<file path="src/rtl/param_study_engine_pkg.sv">
// Shared constants for the study engine: FSM state codes, tempo codes and the
// "never played" score value.
package param_study_engine_pkg;

  typedef enum logic [1:0] {
    StIdle   = 2'b00,
    StSelect = 2'b01,
    StStudy  = 2'b10,
    StStore  = 2'b11
  } state_e;

  typedef enum logic [1:0] {
    SpeedSlow = 2'b00,
    SpeedNorm = 2'b01,
    SpeedFast = 2'b10,
    SpeedAlt  = 2'b11
  } speed_e;

  localparam int unsigned MaxErrW = 32;

  // All-ones score of the given width marks an account that never stored a run.
  function automatic logic [MaxErrW-1:0] never_played(input int unsigned err_w);
    return (err_w >= MaxErrW) ? '1 : ((MaxErrW'(1) << err_w) - MaxErrW'(1));
  endfunction

endpackage

</file>
<file path="src/rtl/study_tick_gen.sv">
// Tempo divider: emits a one-cycle tick every DIV_* clock cycles for the
// selected speed; restart zeroes the phase.
module study_tick_gen
  import param_study_engine_pkg::*;
#(
  parameter int unsigned DIV_SLOW = 100_000_000,
  parameter int unsigned DIV_NORM = 50_000_000,
  parameter int unsigned DIV_FAST = 25_000_000
) (
  input  logic   clk,
  input  logic   rst_n,
  input  logic   restart,
  input  speed_e speed,
  output logic   tick
);

  localparam int unsigned DivMax01 = (DIV_SLOW > DIV_NORM) ? DIV_SLOW : DIV_NORM;
  localparam int unsigned DivMax   = (DivMax01 > DIV_FAST) ? DivMax01 : DIV_FAST;
  localparam int unsigned CntW     = (DivMax > 1) ? $clog2(DivMax) : 1;

  localparam logic [CntW-1:0] LastSlow = CntW'(DIV_SLOW - 1);
  localparam logic [CntW-1:0] LastNorm = CntW'(DIV_NORM - 1);
  localparam logic [CntW-1:0] LastFast = CntW'(DIV_FAST - 1);

  logic [CntW-1:0] cnt_q, cnt_d, last;

  always_comb begin
    unique case (speed)
      SpeedSlow: last = LastSlow;
      SpeedFast: last = LastFast;
      default:   last = LastNorm;
    endcase
  end

  assign tick = (cnt_q == last);

  always_comb begin
    cnt_d = cnt_q + CntW'(1);
    if (restart || tick) cnt_d = '0;
  end

  always_ff @(posedge clk) begin
    if (!rst_n) cnt_q <= '0;
    else        cnt_q <= cnt_d;
  end

endmodule

</file>
<file path="src/rtl/param_study_engine.sv">
// Guided-practice engine: walks a score ROM lighting the expected key, counts
// player errors per run and keeps a best (lowest) score per account.
module param_study_engine
  import param_study_engine_pkg::*;
#(
  parameter int unsigned NUM_KEYS      = 7,
  parameter int unsigned SONG_LEN      = 42,
  parameter int unsigned NUM_USERS     = 3,
  parameter int unsigned ERR_W         = 5,
  parameter int unsigned DIV_SLOW      = 100_000_000,
  parameter int unsigned DIV_NORM      = 50_000_000,
  parameter int unsigned DIV_FAST      = 25_000_000,
  parameter int unsigned TIMEOUT_TICKS = 4,
  parameter int unsigned STORE_TICKS   = 8
) (
  input  logic                        clk,
  input  logic                        rst_n,
  input  logic                        abort,
  input  logic [NUM_KEYS-1:0]         key_in,
  input  logic [2:0]                  user_sel,
  input  logic                        store_req,
  input  logic [1:0]                  speed_mode,
  output logic [$clog2(SONG_LEN)-1:0] rom_addr,
  input  logic [2:0]                  rom_note,
  output logic [NUM_KEYS-1:0]         led,
  output logic [ERR_W-1:0]            err_cnt,
  output logic [ERR_W-1:0]            record,
  output logic [1:0]                  state_o,
  output logic                        done
);

  localparam int unsigned AddrW = $clog2(SONG_LEN);
  localparam int unsigned UserW = (NUM_USERS > 1) ? $clog2(NUM_USERS) : 1;
  localparam int unsigned TmoW  = $clog2(TIMEOUT_TICKS + 1);
  localparam int unsigned StoW  = $clog2(STORE_TICKS + 1);

  localparam logic [ERR_W-1:0] NeverPlayed = ERR_W'(never_played(ERR_W));
  localparam logic [AddrW-1:0] LastIdx     = AddrW'(SONG_LEN - 1);
  localparam logic [TmoW-1:0]  LastTmo     = TmoW'(TIMEOUT_TICKS - 1);
  localparam logic [StoW-1:0]  LastSto     = StoW'(STORE_TICKS - 1);

  state_e               state_q, state_d;
  speed_e               speed_q, speed_d;
  logic [AddrW-1:0]     idx_q, idx_d;
  logic [UserW-1:0]     uidx_q, uidx_d;
  logic [NUM_KEYS-1:0]  led_q, led_d;
  logic [ERR_W-1:0]     err_q, err_d;
  logic [ERR_W-1:0]     record_q, record_d;
  logic [TmoW-1:0]      tmo_q, tmo_d;
  logic [StoW-1:0]      sto_q, sto_d;
  logic                 done_q, done_d;
  logic                 rom_vld_q, rom_vld_d;
  logic                 pend_q, pend_d;
  logic [ERR_W-1:0]     score_q [NUM_USERS];
  logic [ERR_W-1:0]     score_d [NUM_USERS];

  logic                 tick, restart, eval, hit, advance, sel_ok;
  logic [NUM_KEYS-1:0]  note_oh;
  logic [UserW-1:0]     sel_idx;
  logic [ERR_W-1:0]     err_inc;

  study_tick_gen #(
    .DIV_SLOW (DIV_SLOW),
    .DIV_NORM (DIV_NORM),
    .DIV_FAST (DIV_FAST)
  ) u_tick (
    .clk     (clk),
    .rst_n   (rst_n),
    .restart (restart),
    .speed   (speed_q),
    .tick    (tick)
  );

  always_comb begin
    state_d   = state_q;
    speed_d   = speed_q;
    idx_d     = idx_q;
    uidx_d    = uidx_q;
    led_d     = led_q;
    err_d     = err_q;
    record_d  = record_q;
    tmo_d     = tmo_q;
    sto_d     = sto_q;
    done_d    = 1'b0;
    rom_vld_d = 1'b1;
    pend_d    = pend_q;
    score_d   = score_q;
    advance   = 1'b0;

    note_oh = '0;
    if (rom_note != 3'd0) note_oh = NUM_KEYS'(1) << (rom_note - 3'd1);
    hit     = |(key_in & note_oh);
    sel_ok  = (user_sel != 3'd0) && (32'(user_sel) <= NUM_USERS);
    sel_idx = UserW'(user_sel - 3'd1);
    err_inc = (err_q == '1) ? err_q : err_q + ERR_W'(1);
    // The synchronous ROM needs one cycle after each address change; a tick
    // landing in that gap is held until the note is valid.
    eval    = (tick || pend_q) && rom_vld_q;

    unique case (state_q)
      StIdle: begin
        if (user_sel == 3'd0) state_d = StSelect;
      end
      StSelect: begin
        if (sel_ok) begin
          uidx_d    = sel_idx;
          record_d  = score_q[sel_idx];
          led_d     = '0;
          speed_d   = speed_e'(speed_mode);
          rom_vld_d = 1'b0;
          state_d   = StStudy;
        end
      end
      StStudy: begin
        if (tick && !rom_vld_q) pend_d = 1'b1;
        if (eval) begin
          pend_d = 1'b0;
          if (rom_note == 3'd0 || hit) begin
            advance = 1'b1;
          end else if (tmo_q == LastTmo) begin
            // Expiry takes precedence over a wrong key on the same tick.
            err_d   = err_inc;
            advance = 1'b1;
          end else begin
            led_d = note_oh;
            tmo_d = tmo_q + TmoW'(1);
            if (key_in != '0) err_d = err_inc;
          end
        end
        if (advance) begin
          led_d     = '0;
          tmo_d     = '0;
          rom_vld_d = 1'b0;
          if (idx_q == LastIdx) begin
            done_d  = 1'b1;
            state_d = StStore;
          end else begin
            idx_d = idx_q + AddrW'(1);
          end
        end
      end
      StStore: begin
        if (store_req) begin
          if (err_q < score_q[uidx_q] || score_q[uidx_q] == NeverPlayed) begin
            score_d[uidx_q] = err_q;
            record_d        = err_q;
          end
          state_d = StIdle;
        end else if (tick) begin
          if (sto_q == LastSto) state_d = StIdle;
          else                  sto_d   = sto_q + StoW'(1);
        end
      end
    endcase

    if (abort) begin
      state_d  = StIdle;
      score_d  = score_q;
      record_d = record_q;
      done_d   = 1'b0;
    end

    if (state_d == StIdle) begin
      err_d = '0;
      idx_d = '0;
      led_d = '1;
    end
    if (state_d == StStore) led_d = '1;

    restart = (state_d != state_q);
    if (restart) begin
      tmo_d  = '0;
      sto_d  = '0;
      pend_d = 1'b0;
    end
  end

  always_ff @(posedge clk) begin
    if (!rst_n) begin
      state_q   <= StIdle;
      speed_q   <= SpeedNorm;
      idx_q     <= '0;
      uidx_q    <= '0;
      led_q     <= '1;
      err_q     <= '0;
      record_q  <= '0;
      tmo_q     <= '0;
      sto_q     <= '0;
      done_q    <= 1'b0;
      rom_vld_q <= 1'b0;
      pend_q    <= 1'b0;
      for (int i = 0; i < NUM_USERS; i++) score_q[i] <= NeverPlayed;
    end else begin
      state_q   <= state_d;
      speed_q   <= speed_d;
      idx_q     <= idx_d;
      uidx_q    <= uidx_d;
      led_q     <= led_d;
      err_q     <= err_d;
      record_q  <= record_d;
      tmo_q     <= tmo_d;
      sto_q     <= sto_d;
      done_q    <= done_d;
      rom_vld_q <= rom_vld_d;
      pend_q    <= pend_d;
      score_q   <= score_d;
    end
  end

  assign rom_addr = idx_q;
  assign led      = led_q;
  assign err_cnt  = err_q;
  assign record   = record_q;
  assign state_o  = state_q;
  assign done     = done_q;

endmodule

</file>
<file path="config.mk">
export PLATFORM = asap7
export DESIGN_NAME = param_study_engine
export DESIGN_NICKNAME = d
export VERILOG_FILES = /design/src/rtl/param_study_engine_pkg.sv /design/src/rtl/study_tick_gen.sv /design/src/rtl/param_study_engine.sv
export SDC_FILE = /design/constraint.sdc
export NUM_CORES = 1
export LEC_CHECK = 0
export ABC_AREA = 1
export BUFFER_PORTS_ARGS = -buffer_cell BUFx2_ASAP7_75t_R
export CAP_MARGIN = 20
export CORE_AREA = 1.2 1.2 12.9 13.1
export CORNER = BC
export CTS_CLUSTER_DIAMETER = 5
export DETAILED_ROUTE_END_ITERATION = 7
export DIE_AREA = 0 0 14.1 14.3
export HOLD_SLACK_MARGIN = 8.0
export PLACE_DENSITY = 0.89
export SYNTH_ARGS = -nofsm -noshare
export SYNTH_HDL_FRONTEND = slang
export SYNTH_SLANG_ARGS = --single-unit
</file>
<file path="constraint.sdc">
# times in ps, capacitances in fF
create_clock -name clk -period 310 [get_ports clk]
set_input_delay 31 -clock clk [delete_from_list [all_inputs] [get_ports clk]]
set_output_delay 31 -clock clk [all_outputs]
set_load 1 [all_outputs]
</file>
==> impl_results.md, run 1 <==
* Die W at 14.1 microns
* CP required at 345 ps
* Headroom to the max-slew limit at 77.4%
* Commonest non-fill, non-tap cell in the layout: INVx1
* Die height at 14.3 microns
* Post-synth top area cell: DFFHQNx1
* I/O pins at 45
* Die Area at 202 sq um
* Overall routed net length at 1360 microns
* CTS H-tree depth at 3
* CP max-delay cell: DFFHQNx1
* Total gr overflow at 0
* #FFs+latches synth at 81
* Vias in the first global route at 5,109
* Max Cap Viol at 0
* Fin nets at 716
* PD cells at 8360 nW/um^2
* Crit-path max FO at 7
* Worst-path cell chain: INVx3 -> NAND2x2 -> XOR2x1 -> NAND2x2 -> NOR2x2 -> INVx1 -> OAI21x1 -> NAND3x1 -> OAI21x1 -> NAND2x1 -> NOR2x1 -> NOR2x1 -> INVx2 -> NAND3x1
* Pre-Repair DR Iteration Count at 4
* Post-synthesis cell area at 79.4 sq um
* CP Buf/Inv Count at 3
* Cell row count at 43
* Async S/R FF share, synth at 0%
* YS warnings at 1
* R2r worst-path depth at 14
* Largest net degree at the start of global routing at 22
* CTS tree: done
* Share of cells above drive strength 1 at 26.6%
* Final worst slack at 16.8 ps
* Unique masters post-synth at 34
* Drt via density at 6.79
* Setup bufs post-CTS at 0
* Endpoints failing setup at 0
* Worst Hold Depth at 3
* First-pass GRT wire length at 2280 microns
* CP arrival at 328 ps
* Worst Tran Pin Value at 72.2 ps
* Syn Nets at 666
* Final hold vios at 0
* Fin Clk Skew at 2.66 ps
* Max incr delay on CP at 62 ps
* Endpoint class of the critical path: flop
* VDD IR-drop max at 0.00377 V
* Initial DRC count at 77
* Clock-pin transition on the worst setup and hold timing paths at 17 ps
* # DRC at 0
* Crit Path Category: flop to flop
* Number of port buffers at 44
* Top cell type's share of synthesized area at 29.8%
* Fmax at 3410 MHz
* Clk Tree Root Cell: BUFx4
* Outcome: complete, no violations
* Max-slew violations at 0
* GRT Overall Usage at 8.50%
* CTS Sinks at 81
* Detailed placement HPWL at 1100 microns
* Min-delay worst type: input port to flop
* Initial core utilization at 58.9%
* Setup TNS at 0 ps
* DR WL/cell at 1.73 microns
* Final min period at 293 ps
* Clk buf depth at 2
* Worst-skew pair later-pin latency at 48 ps
* Number of diodes at 0
* Vias post-DR at 5,327
* Cells after Synth at 647
* Register area share after synthesis at 29.8%
* Number of routed nets with antenna violations at 0
* Nature of the critical path startpoint: flop
* P_leak at 53.2 nW
* Mean Syn Cell Area at 0.123 sq um
* Synth top area cells: DFFHQNx1 30%, NOR2x1 9.4%, NAND2x1 7.7%, AOI21x1 6.6%, INVx1 5.5%
* Routability cong. at 0.622
* Crit. path cell count at 14
* CTS Buf Count at 9
* Fin crit share at 94.6%
* Unrepaired setup endpoints after global routing: no
* Synth Flop Type: DFFHQNx1
* Worst slack, placed at 18.0 ps
* Gate family responsible for the most delay along the worst path: simple AND/OR/NAND/NOR gates
* Core box area at 135 sq um
* Layout area overhead at 8.12%
* Most frequent cells in the layout: 100 x INVx1, 85 x NOR2x1, 81 x DFFHQNx1
==> per-stage QoR <==
step	std cells	instance area [sq um]	utilization (%)	hold WS (ps)	power, mW
floorplan	647	79.4	-	34.6	0.476
global placement	769	84.1	62.4	35.7	0.487
detailed placement	769	84.1	62.4	36.5	0.488
CTS	784	85.8	63.7	8.21	0.720
global route	784	85.8	63.7	8.18	0.733
finish	784	85.8	63.7	9.82	0.718
==> power breakdown <==
part / leakage, nW / internal, mW / switching, mW
Combinational: 39.6 / 0.0287 / 0.0468
Sequential: 12.4 / 0.396 / 0.00311
Clock: 1.19 / 0.117 / 0.126
==> path summary, 6_finish.rpt <==
path,endpoint,start,slack [ps]
worst max-delay path,led[4]$_SDFFE_PP1P_,speed_q[1]$_SDFFE_PN0P_,17
worst min-delay path,speed_q[1]$_SDFFE_PN0P_,speed_mode[1],10
worst max register to register,led[4]$_SDFFE_PP1P_,speed_q[1]$_SDFFE_PN0P_,17
worst min register to register,tmo_q[2]$_SDFFE_PP0P_,tmo_q[2]$_SDFFE_PP0P_,37
==> state kept, by name, summed over array words and instances (netlist names) <==
name	cells
done	1
err_cnt	5
led	7
pend_q	1
record	5
rom_addr	6
rom_vld_q	1
score_q	15
speed_q	2
state_o	2
sto_q	4
tmo_q	3
u_tick.cnt_q	27
uidx_q	2
==> routing by layer <==
layer / track usage [%] / vias up / wire (microns)
M7: 0 / - / 0
M6: 0 / 2 / 0
M5: 2.68 / 2 / 33
M4: 2.13 / 34 / 124
M3: 17.6 / 289 / 696
M2: 18.6 / 2836 / 504
M1: - / 2164 / -
==> cell families (layout without fill, tap and decap cells) <==
group,count (synthesis),after routing,synth area share (%)
AO/OA/AOI/OAI,127,127,18.4
XOR/XNOR,31,31,6.28
buffers and inverters,126,177,8.76
flip-flops,81,81,29.8
AND/OR/NAND/NOR,282,282,36.8
==> cell type report <==
cell class / count / area, sq um
fillers: 648 / 49.0
multi-input cells: 440 / 48.8
flip-flops and latches: 81 / 23.6
inverters: 106 / 4.78
repair buffers: 59 / 4.65
well taps: 86 / 2.51
clock buffers: 12 / 1.46
==> repair_timing <==
item                       CTS  global route
hold buffers                 3             0
gates resized for setup      0             0
hold endpoints to repair     6             0
setup endpoints to repair    0             0
==> synthesized netlist by cell type, types with 7 or more instances <==
cell and instances:
AND3x1 26, INVx1 100, BUFx2 11, OA21x2 18
AND2x2 15, NAND2x1 70, NOR2x1 85, AOI21x1 45
AO21x1 14, NOR2x2 27, OA22x2 8, XOR2x2 26
OR4x1 8, NAND2x2 7, DFFHQNx1 81, NOR3x1 14
OAI21x1 28, NAND3x1 17
==> worst reg2reg max path, delay by kind of cell (launching register included) <==
family,cells,stage delay [ps]
simple gates,8,118
flops,1,62
buf+inv,3,50
compound gates,2,27
xor+xnor,1,23
No activity file was read; power rests on OpenSTA's default activity.
==> inputs of run 2 (changes only) <==
--- a/config.mk
+++ b/config.mk
@@ -8,13 +8,14 @@
 export ABC_AREA = 1
 export BUFFER_PORTS_ARGS = -buffer_cell BUFx2_ASAP7_75t_R
 export CAP_MARGIN = 20
-export CORE_AREA = 1.2 1.2 12.9 13.1
+export CORE_AREA = 1.2 1.2 11.1 15.2
 export CORNER = BC
 export CTS_CLUSTER_DIAMETER = 5
 export DETAILED_ROUTE_END_ITERATION = 7
-export DIE_AREA = 0 0 14.1 14.3
+export DIE_AREA = 0 0 12.3 16.4
 export HOLD_SLACK_MARGIN = 8.0
 export PLACE_DENSITY = 0.89
+export SLEW_MARGIN = 20
 export SYNTH_ARGS = -nofsm -noshare
 export SYNTH_HDL_FRONTEND = slang
 export SYNTH_SLANG_ARGS = --single-unit
==> run 2 against run 1 <==
  * Combinational power rose by 5.2%
  * Via count rose by 0.17%
  * Register-to-register slack barely moved
  * Non-clock buffer count rose by 12
  * Global-route usage rose by 0.47 points
  * Critical path depth did not move
  * Final area rose by 2.9%
  * First-iteration DRC count rose by 30%
  * Core utilization rose by 1.6 points
  * Clock power rose by 41%
==> impl_results.md, run 2 (synthesis gave the netlist of run 1 again) <==
* Max reg flops at 27 (unchanged)
* Pre-Repair DR Iteration Count at 4 (unchanged)
* Final Util at 65.2% (+1.6 points)
* Final min period at 294 ps (+0.626 ps)
* Crit Path Category: flop to flop
* Endpoint class of the critical path: flop
* End of the worst register-to-register path: led[3]$_SDFFE_PP1P_
* Number of diodes at 0 (unchanged)
* First-pass GRT wire length at 2410 microns (+5.7%)
* Clk Tree Root Cell: BUFx4
* Cell row count at 51 (+19%)
* Drt via density at 6.56 (-3.5%)
* Max-slew violations at 0 (unchanged)
* Clock share of power at 41.8% (+7.9 points)
* Commonest non-fill, non-tap cell in the layout: INVx1
* Min-delay worst type: input port to flop
* R2r worst-path depth at 14 (unchanged)
* Routed wl M4 at 89 microns (-28%)
* Setup TNS at 0 ps (unchanged)
* Layout area overhead at 11.2%
* Headroom to the max-slew limit at 77.8% (+0.34 points)
* Die Area at 202 sq um (about the same)
* Net Sw Frac at 23.5% (-1.1 points)
* Number of routed nets with antenna violations at 0 (unchanged)
* Largest net degree at the start of global routing at 22 (unchanged)
* CTS Buf Count at 9 (unchanged)
* Initial DRC count at 100 (+30%)
* Psw at 0.193 mW (+9.3%)
* Final hold vios at 0 (unchanged)
* CTS Sinks at 81 (unchanged)
* Crit-path max FO at 7 (unchanged)
* Total gr overflow at 0 (unchanged)
* DR WL/cell at 1.75 microns (+1.1%)
* Die height at 16.4 microns (+15%)
* Seq pwr share at 48.5% (-7.1 points)
* Fin nets at 728 (+1.7%)
* Hold Startpoint: user_sel[0]
* Vias post-DR at 5,336 (+0.17%)
* Initial core utilization at 58.7% (-0.23 points)
* Hold endpoint: uidx_q[0]$_SDFFE_PN0P_
* Reg2reg start: speed_q[1]$_SDFFE_PN0P_
* Worst Tran Pin Value at 71.1 ps (-1.08 ps)
* Fin Clk Skew at 4.04 ps (+1.38 ps)
* Max Cap Viol at 0 (unchanged)
* CTS H-tree depth at 3 (unchanged)
* Most frequent cells in the layout: 100 x INVx1, 85 x NOR2x1, 80 x DFFHQNx1
* Detailed placement HPWL at 1170 microns (+7.1%)
* Fmax at 3400 MHz (-0.21%)
* PD cells at 9290 nW/um^2 (+11%)
* Fin crit share at 94.8% (+0.20 points)
* Endpoints failing setup at 0 (unchanged)
* Wire length on M2 at 466 microns (-7.5%)
* P_leak at 55.6 nW (+4.4%)
* Worst-skew pair later-pin latency at 49 ps (about the same)
* Die W at 12.3 microns (-13%)
* GRT Overall Usage at 8.96% (+0.47 points)
* I/O pins at 45 (unchanged)
* FF-to-FF setup slack at 16 ps (about the same)
* Clk buf depth at 2 (unchanged)
* Core box area at 135 sq um (+0.40%)
* Most flops, register: u_tick.cnt_q
* Routability cong. at 0.601 (-3.4%)
* Clock-pin transition on the worst setup and hold timing paths at 19 ps (+2 ps)
* Number of port buffers at 44 (unchanged)
* Outcome: complete, no violations
* CP arrival at 329 ps (about the same)
* Share of cells above drive strength 1 at 28.2% (+1.6 points)
* # DRC at 0 (unchanged)
* Comb pwr share at 9.7% (-0.8 points)
* Overall routed net length at 1430 microns (+4.9%)
* M3 wire len at 827 microns (+19%)
* Unrepaired setup endpoints after global routing: no
* Fill cells at 617 (-4.8%)
* Vias in the first global route at 5,468 (+7.0%)
* CP required at 345 ps (about the same)
* Cell-internal power at 0.627 mW (+16%)
* Worst Hold Depth at 3 (unchanged)
* VDD IR-drop max at 0.00488 V (+29%)
* Nature of the critical path startpoint: flop
* CTS tree: done
-- run 2: worst max-delay path by stage --
stage / startpoint / end / slack, ps / cells past startpoint
floorplan: speed_q[0]$_SDFFE_PN1P_ / u_tick.cnt_q[10]$_SDFF_PP0_ / 26 / 15
global placement: speed_q[1]$_SDFFE_PN0P_ / u_tick.cnt_q[24]$_SDFF_PP0_ / 19 / 14
detailed placement: speed_q[1]$_SDFFE_PN0P_ / u_tick.cnt_q[16]$_SDFF_PP0_ / 11 / 14
CTS: speed_q[1]$_SDFFE_PN0P_ / led[0]$_SDFFE_PP1P_ / 9 / 14
global route: u_tick.cnt_q[0]$_SDFF_PP0_ / led[3]$_SDFFE_PP1P_ / 4 / 14
finish: speed_q[1]$_SDFFE_PN0P_ / led[3]$_SDFFE_PP1P_ / 16 / 14
-- run 2: repair_timing --
action,CTS,global route
setup buffers,0,0
endpoints found under the hold margin,6,0
hold buffers,5,0
endpoints found under the setup margin,0,7
resized for setup,0,1
-- run 2: per-stage QoR --
| stage | hold WS (ps) | setup slack (ps) | power (mW) | std cells | cell area (sq um) |
|---|---|---|---|---|---|
| after floorplan | 34.6 | 25.9 | 0.476 | 647 | 79.4 |
| after global placement | 36.1 | 19.5 | 0.490 | 795 | 85.5 |
| after detailed placement | 36.4 | 11.4 | 0.491 | 795 | 85.5 |
| after CTS | 9.53 | 9.42 | 0.823 | 814 | 88.3 |
| after global routing | 9.99 | 3.94 | 0.837 | 814 | 88.3 |
| final | 11.9 | 16.1 | 0.820 | 814 | 88.3 |
-- run 2: routing by layer --
layer	global-route usage [%]	part of all wire [%]	vias up
M1	-	-	2192
M2	16.9	33	2837
M3	21.7	58	265
M4	1.79	6.2	42
M5	2.35	2.9	0
M6	0	0	0
M7	0	0	-
-- run 2: area by class of cell --
type	count	area, sq um	area share [%]
clock buffer	13	2.26	2.56
clock inverter	1	0.117	0.132
inverter	106	4.78	5.42
multi-input combinational	440	48.8	55.3
sequential	81	23.6	26.8
tap	102	2.97	3.37
timing repair buffer	71	5.73	6.49
-- run 2: critical path: stages (launching register included) --
cell,delay [ps]
DFFHQNx2,60
INVx3,13
NAND2x2,12
XOR2x1,22
NAND2x2,12
NOR2x2,12
INVx1,16
OAI21x1,13
NAND3x1,19
OAI21x1,14
NAND2x1,14
NOR2x1,14
NOR2x1,20
INVx2,22
NAND3x1,14
-- run 2: power groups by stage --
| stage | combinational (mW) | sequential [mW] | clock, mW |
|---|---|---|---|
| CTS | 0.0794 | 0.398 | 0.346 |
| floorplan | 0.0635 | 0.413 | 0 |
| global route | 0.0825 | 0.398 | 0.357 |
| finish | 0.0795 | 0.398 | 0.343 |
| global placement | 0.0764 | 0.413 | 0 |
| detailed placement | 0.0775 | 0.414 | 0 |
==> inputs of run 3 (changes only) <==
--- a/config.mk
+++ b/config.mk
@@ -5,14 +5,15 @@
 export SDC_FILE = /design/constraint.sdc
 export NUM_CORES = 1
 export LEC_CHECK = 0
-export ABC_AREA = 1
+export ABC_AREA = 0
 export BUFFER_PORTS_ARGS = -buffer_cell BUFx2_ASAP7_75t_R
 export CAP_MARGIN = 20
-export CORE_AREA = 1.2 1.2 11.1 15.2
+export CORE_AREA = 1.2 1.2 10.3 14.1
 export CORNER = BC
 export CTS_CLUSTER_DIAMETER = 5
+export CTS_CLUSTER_SIZE = 20
 export DETAILED_ROUTE_END_ITERATION = 7
-export DIE_AREA = 0 0 12.3 16.4
+export DIE_AREA = 0 0 11.5 15.3
 export HOLD_SLACK_MARGIN = 8.0
 export PLACE_DENSITY = 0.89
 export SLEW_MARGIN = 20
==> run 3 against run 2 <==
  * Synthesized area is 15% lower
  * Non-clock buffer count down 4
  * Global-route usage increased by 0.52 points
  * Critical path type unchanged
  * Highest routed layer unchanged
  * Worst setup slack got worse by 1.9 ps
  * Via count fell by 2.3%
  * Flip-flop and latch count is the same
  * Sequential share of layout area up 4.4 points
  * Wire length down 4.3%
  * Critical endpoint is now u_tick.cnt_q[17]$_SDFF_PP0_
==> impl_results.md, run 3 <==
* Initial core utilization at 58.7% (about the same)
* Fin crit share at 95.4% (+0.62 points)
* GRT busiest layer: M3
* Total power at 0.817 mW (-0.40%)
* Syn Nets at 574 (-14%)
* Mean Syn Cell Area at 0.121 sq um (-1.3%)
* Total gr overflow at 0 (unchanged)
* Routability cong. at 0.562 (-6.5%)
* Most flops, register: u_tick.cnt_q
* Fin nets at 623 (-14%)
* PD cells at 10,800 nW/um^2 (+16%)
* CTS Sinks at 81 (unchanged)
* CP arrival at 335 ps (+6 ps)
* Unique masters post-synth at 34 (unchanged)
* YS warnings at 1 (unchanged)
* Most instantiated cells after synthesis: 81 x DFFHQNx1, 69 x INVx1, 60 x AO21x1, 38 x OR3x1, 33 x NAND2x1
* I/O pins at 45 (unchanged)
* CP endpoint: u_tick.cnt_q[17]$_SDFF_PP0_
* Number of routed nets with antenna violations at 0 (unchanged)
* CTS Buf Count at 9 (unchanged)
* Endpoints failing setup at 0 (unchanged)
* R2r worst-path depth at 9 (-5)
* Headroom to the max-slew limit at 70.0% (-7.8 points)
* Outcome: complete, no violations
* Clk Tree Root Cell: BUFx4
* Die Area at 176 sq um (-13%)
* Core box area at 114 sq um (-15%)
* Min-delay worst type: input port to flop
* Clock-pin transition on the worst setup and hold timing paths at 23 ps (+4 ps)
* Routing usage on M3 at 23.2% (+1.6 points)
* M2 Usage GRT at 17.3% (+0.43 points)
* DR WL/cell at 1.94 microns (+11%)
* First-pass GRT wire length at 2220 microns (-8.0%)
* Reg2reg start: speed_q[1]$_SDFFE_PN0P_
* Initial DRC count at 103 (+3.0%)
* Synth top area cells: DFFHQNx1 35%, AO21x1 7.8%, OR3x1 4.9%, INVx1 4.5%, NAND2x1 4.3%
* Layout area overhead at 12.9%
* CP max-delay cell: DFFHQNx1
* CTS H-tree depth at 3 (unchanged)
* Most frequent cells in the layout: 80 x DFFHQNx1, 69 x INVx1, 60 x AO21x1
* Detailed placement HPWL at 1030 microns (-13%)
* Max reg flops at 27 (unchanged)
* Cells after Synth at 555 (-14%)
* Largest net degree at the start of global routing at 36 (+64%)
* P_leak at 49.7 nW (-11%)
* #FFs+latches synth at 81 (unchanged)
* Register area share after synthesis at 35.2% (+5.4 points)
* FF-to-FF setup slack at 14 ps (-2 ps)
* Final min period at 296 ps (+1.92 ps)
* Synth Flop Type: DFFHQNx1
* Wire length on M2 at 443 microns (-4.9%)
* Cell row count at 47 (-7.8%)
* Placed Area at 72.6 sq um (-15%)
* Share of cells above drive strength 1 at 31.4% (+3.1 points)
* GRT Overall Usage at 9.49% (+0.52 points)
* Worst Tran Pin Value at 96.0 ps (+24.9 ps)
* M3 wire len at 774 microns (-6.4%)
* M4 usage at 1.92% (+0.14 points)
* Max Cap Viol at 0 (unchanged)
* # DRC at 0 (unchanged)
* Pre-Repair DR Iteration Count at 4 (unchanged)
* Routed wl M4 at 92 microns (+3.4%)
* Max-slew violations at 0 (unchanged)
* Endpoint class of the critical path: flop
* Number of port buffers at 44 (unchanged)
* Vias post-DR at 5,211 (-2.3%)
* CP required at 349 ps (+5 ps)
* Unrepaired setup endpoints after global routing: no
* VDD IR-drop max at 0.00425 V (-13%)
* Drt via density at 7.41 (+13%)
* End of the worst register-to-register path: u_tick.cnt_q[17]$_SDFF_PP0_
* Nature of the critical path startpoint: flop
* Worst-path cell chain: INVx1 -> AND5x1 -> OA21x2 -> AND5x1 -> OA21x2 -> AO22x1 -> XNOR2x2 -> BUFx6f -> AND5x1
* Number of diodes at 0 (unchanged)
* CTS tree: done
* Final hold vios at 0 (unchanged)
* Overall routed net length at 1370 microns (-4.3%)
* Top cell type's share of synthesized area at 35.2% (+5.4 points)
* Post-synthesis cell area at 67.2 sq um (-15%)
* Fin Clk Skew at 4.58 ps (+0.542 ps)
* Clk buf depth at 2 (unchanged)
* Worst Setup SP: speed_q[1]$_SDFFE_PN0P_
* Die W at 11.5 microns (-6.5%)
* Crit-path max FO at 35 (+28)
* Post-synth top area cell: DFFHQNx1
* Async S/R FF share, synth at 0% (unchanged)
* Top-count cell post-synth: DFFHQNx1
* Max incr delay on CP at 55 ps (-5 ps)
* WHS at 10.6 ps (-1.35 ps)
* Commonest non-fill, non-tap cell in the layout: DFFHQNx1
* Design Area, Final at 75.8 sq um (-14%)
* Die height at 15.3 microns (-6.7%)
* Fmax at 3380 MHz (-0.65%)
* Vias in the first global route at 4,972 (-9.1%)
* Worst-skew pair later-pin latency at 50 ps (about the same)
* Crit Path Category: flop to flop
* Top cell by count, worst path: AND5x1
-- run 3: cell types whose count changed after synthesis, sizes merged, moves of 16 or more --
cell / delta
NOR2: -95
AO21: +46
NAND2: -44
AOI21: -43
OR3: +40
INV: -37
OA211: +18
XOR2: -18
AND2: +16
-- run 3: area by class of cell --
class	instances	area [sq um]
clock buffer	13	2.26
clock inverter	3	0.583
fill	555	38.6
inverter	69	3.02
multi-input combinational	376	38.4
sequential	81	23.6
tap	94	2.74
timing repair buffer	67	5.21
-- run 3: routing by layer --
layer  vias up  share of wire (%)
M7           -                  0
M6           0                  0
M5           0                4.0
M4          54                6.7
M3         274                 57
M2        2825                 32
M1        2058                  -
-- run 3: repair_timing --
action,CTS,global route
setup buffers,0,0
endpoints found under the hold margin,5,0
resized for setup,0,1
hold buffers,5,0
setup endpoints to repair,0,1
-- run 3: per-stage QoR --
| step | setup slack (ps) | util (%) | setup TNS [ps] | cells |
|---|---|---|---|---|
| 6_report | 14.2 | 66.3 | 0 | 703 |
| 3_5_place_dp | 15.3 | 63.4 | 0 | 682 |
| 3_3_place_gp | 18.5 | 63.4 | 0 | 682 |
| 2_1_floorplan | -12.9 | - | -12.9 | 555 |
| 4_1_cts | 14.3 | 66.3 | 0 | 703 |
| 5_1_grt | 6.27 | 66.3 | 0 | 703 |
-- run 3: kinds of logic (layout without fill, tap and decap cells) --
family	after synthesis	in the layout	share of synthesized area [%]
compound gates	133	133	21.3
buf+inv	98	152	7.68
simple gates	225	225	31.6
flops	81	81	35.2
xor+xnor	18	18	4.30
-- run 3: power by group --
part / total, mW / internal [mW] / switching (mW)
clock: 0.367 / 0.208 / 0.159
sequential: 0.396 / 0.394 / 0.00186
combinational: 0.0545 / 0.0252 / 0.0293
total: 0.817 / 0.627 / 0.190
-- run 3: critical path: cells and delay by family, from the launching register on --
kind | cells | cell delay [ps]
AO/OA/AOI/OAI | 3 | 61
XOR/XNOR | 1 | 25
buffers and inverters | 2 | 34
flip-flops | 1 | 55
AND/OR/NAND/NOR | 3 | 101
-- run 3: worst min path at each step --
stage	start	cells past startpoint	to	slack, ps
floorplan	abort	2	done$_SDFF_PP0_	35
global placement	tmo_q[2]$_SDFFE_PP0P_	2	tmo_q[2]$_SDFFE_PP0P_	41
detailed placement	tmo_q[2]$_SDFFE_PP0P_	2	tmo_q[2]$_SDFFE_PP0P_	42
CTS	speed_mode[0]	3	speed_q[0]$_SDFFE_PN1P_	10
global route	abort	4	done$_SDFF_PP0_	8
finish	abort	4	done$_SDFF_PP0_	11
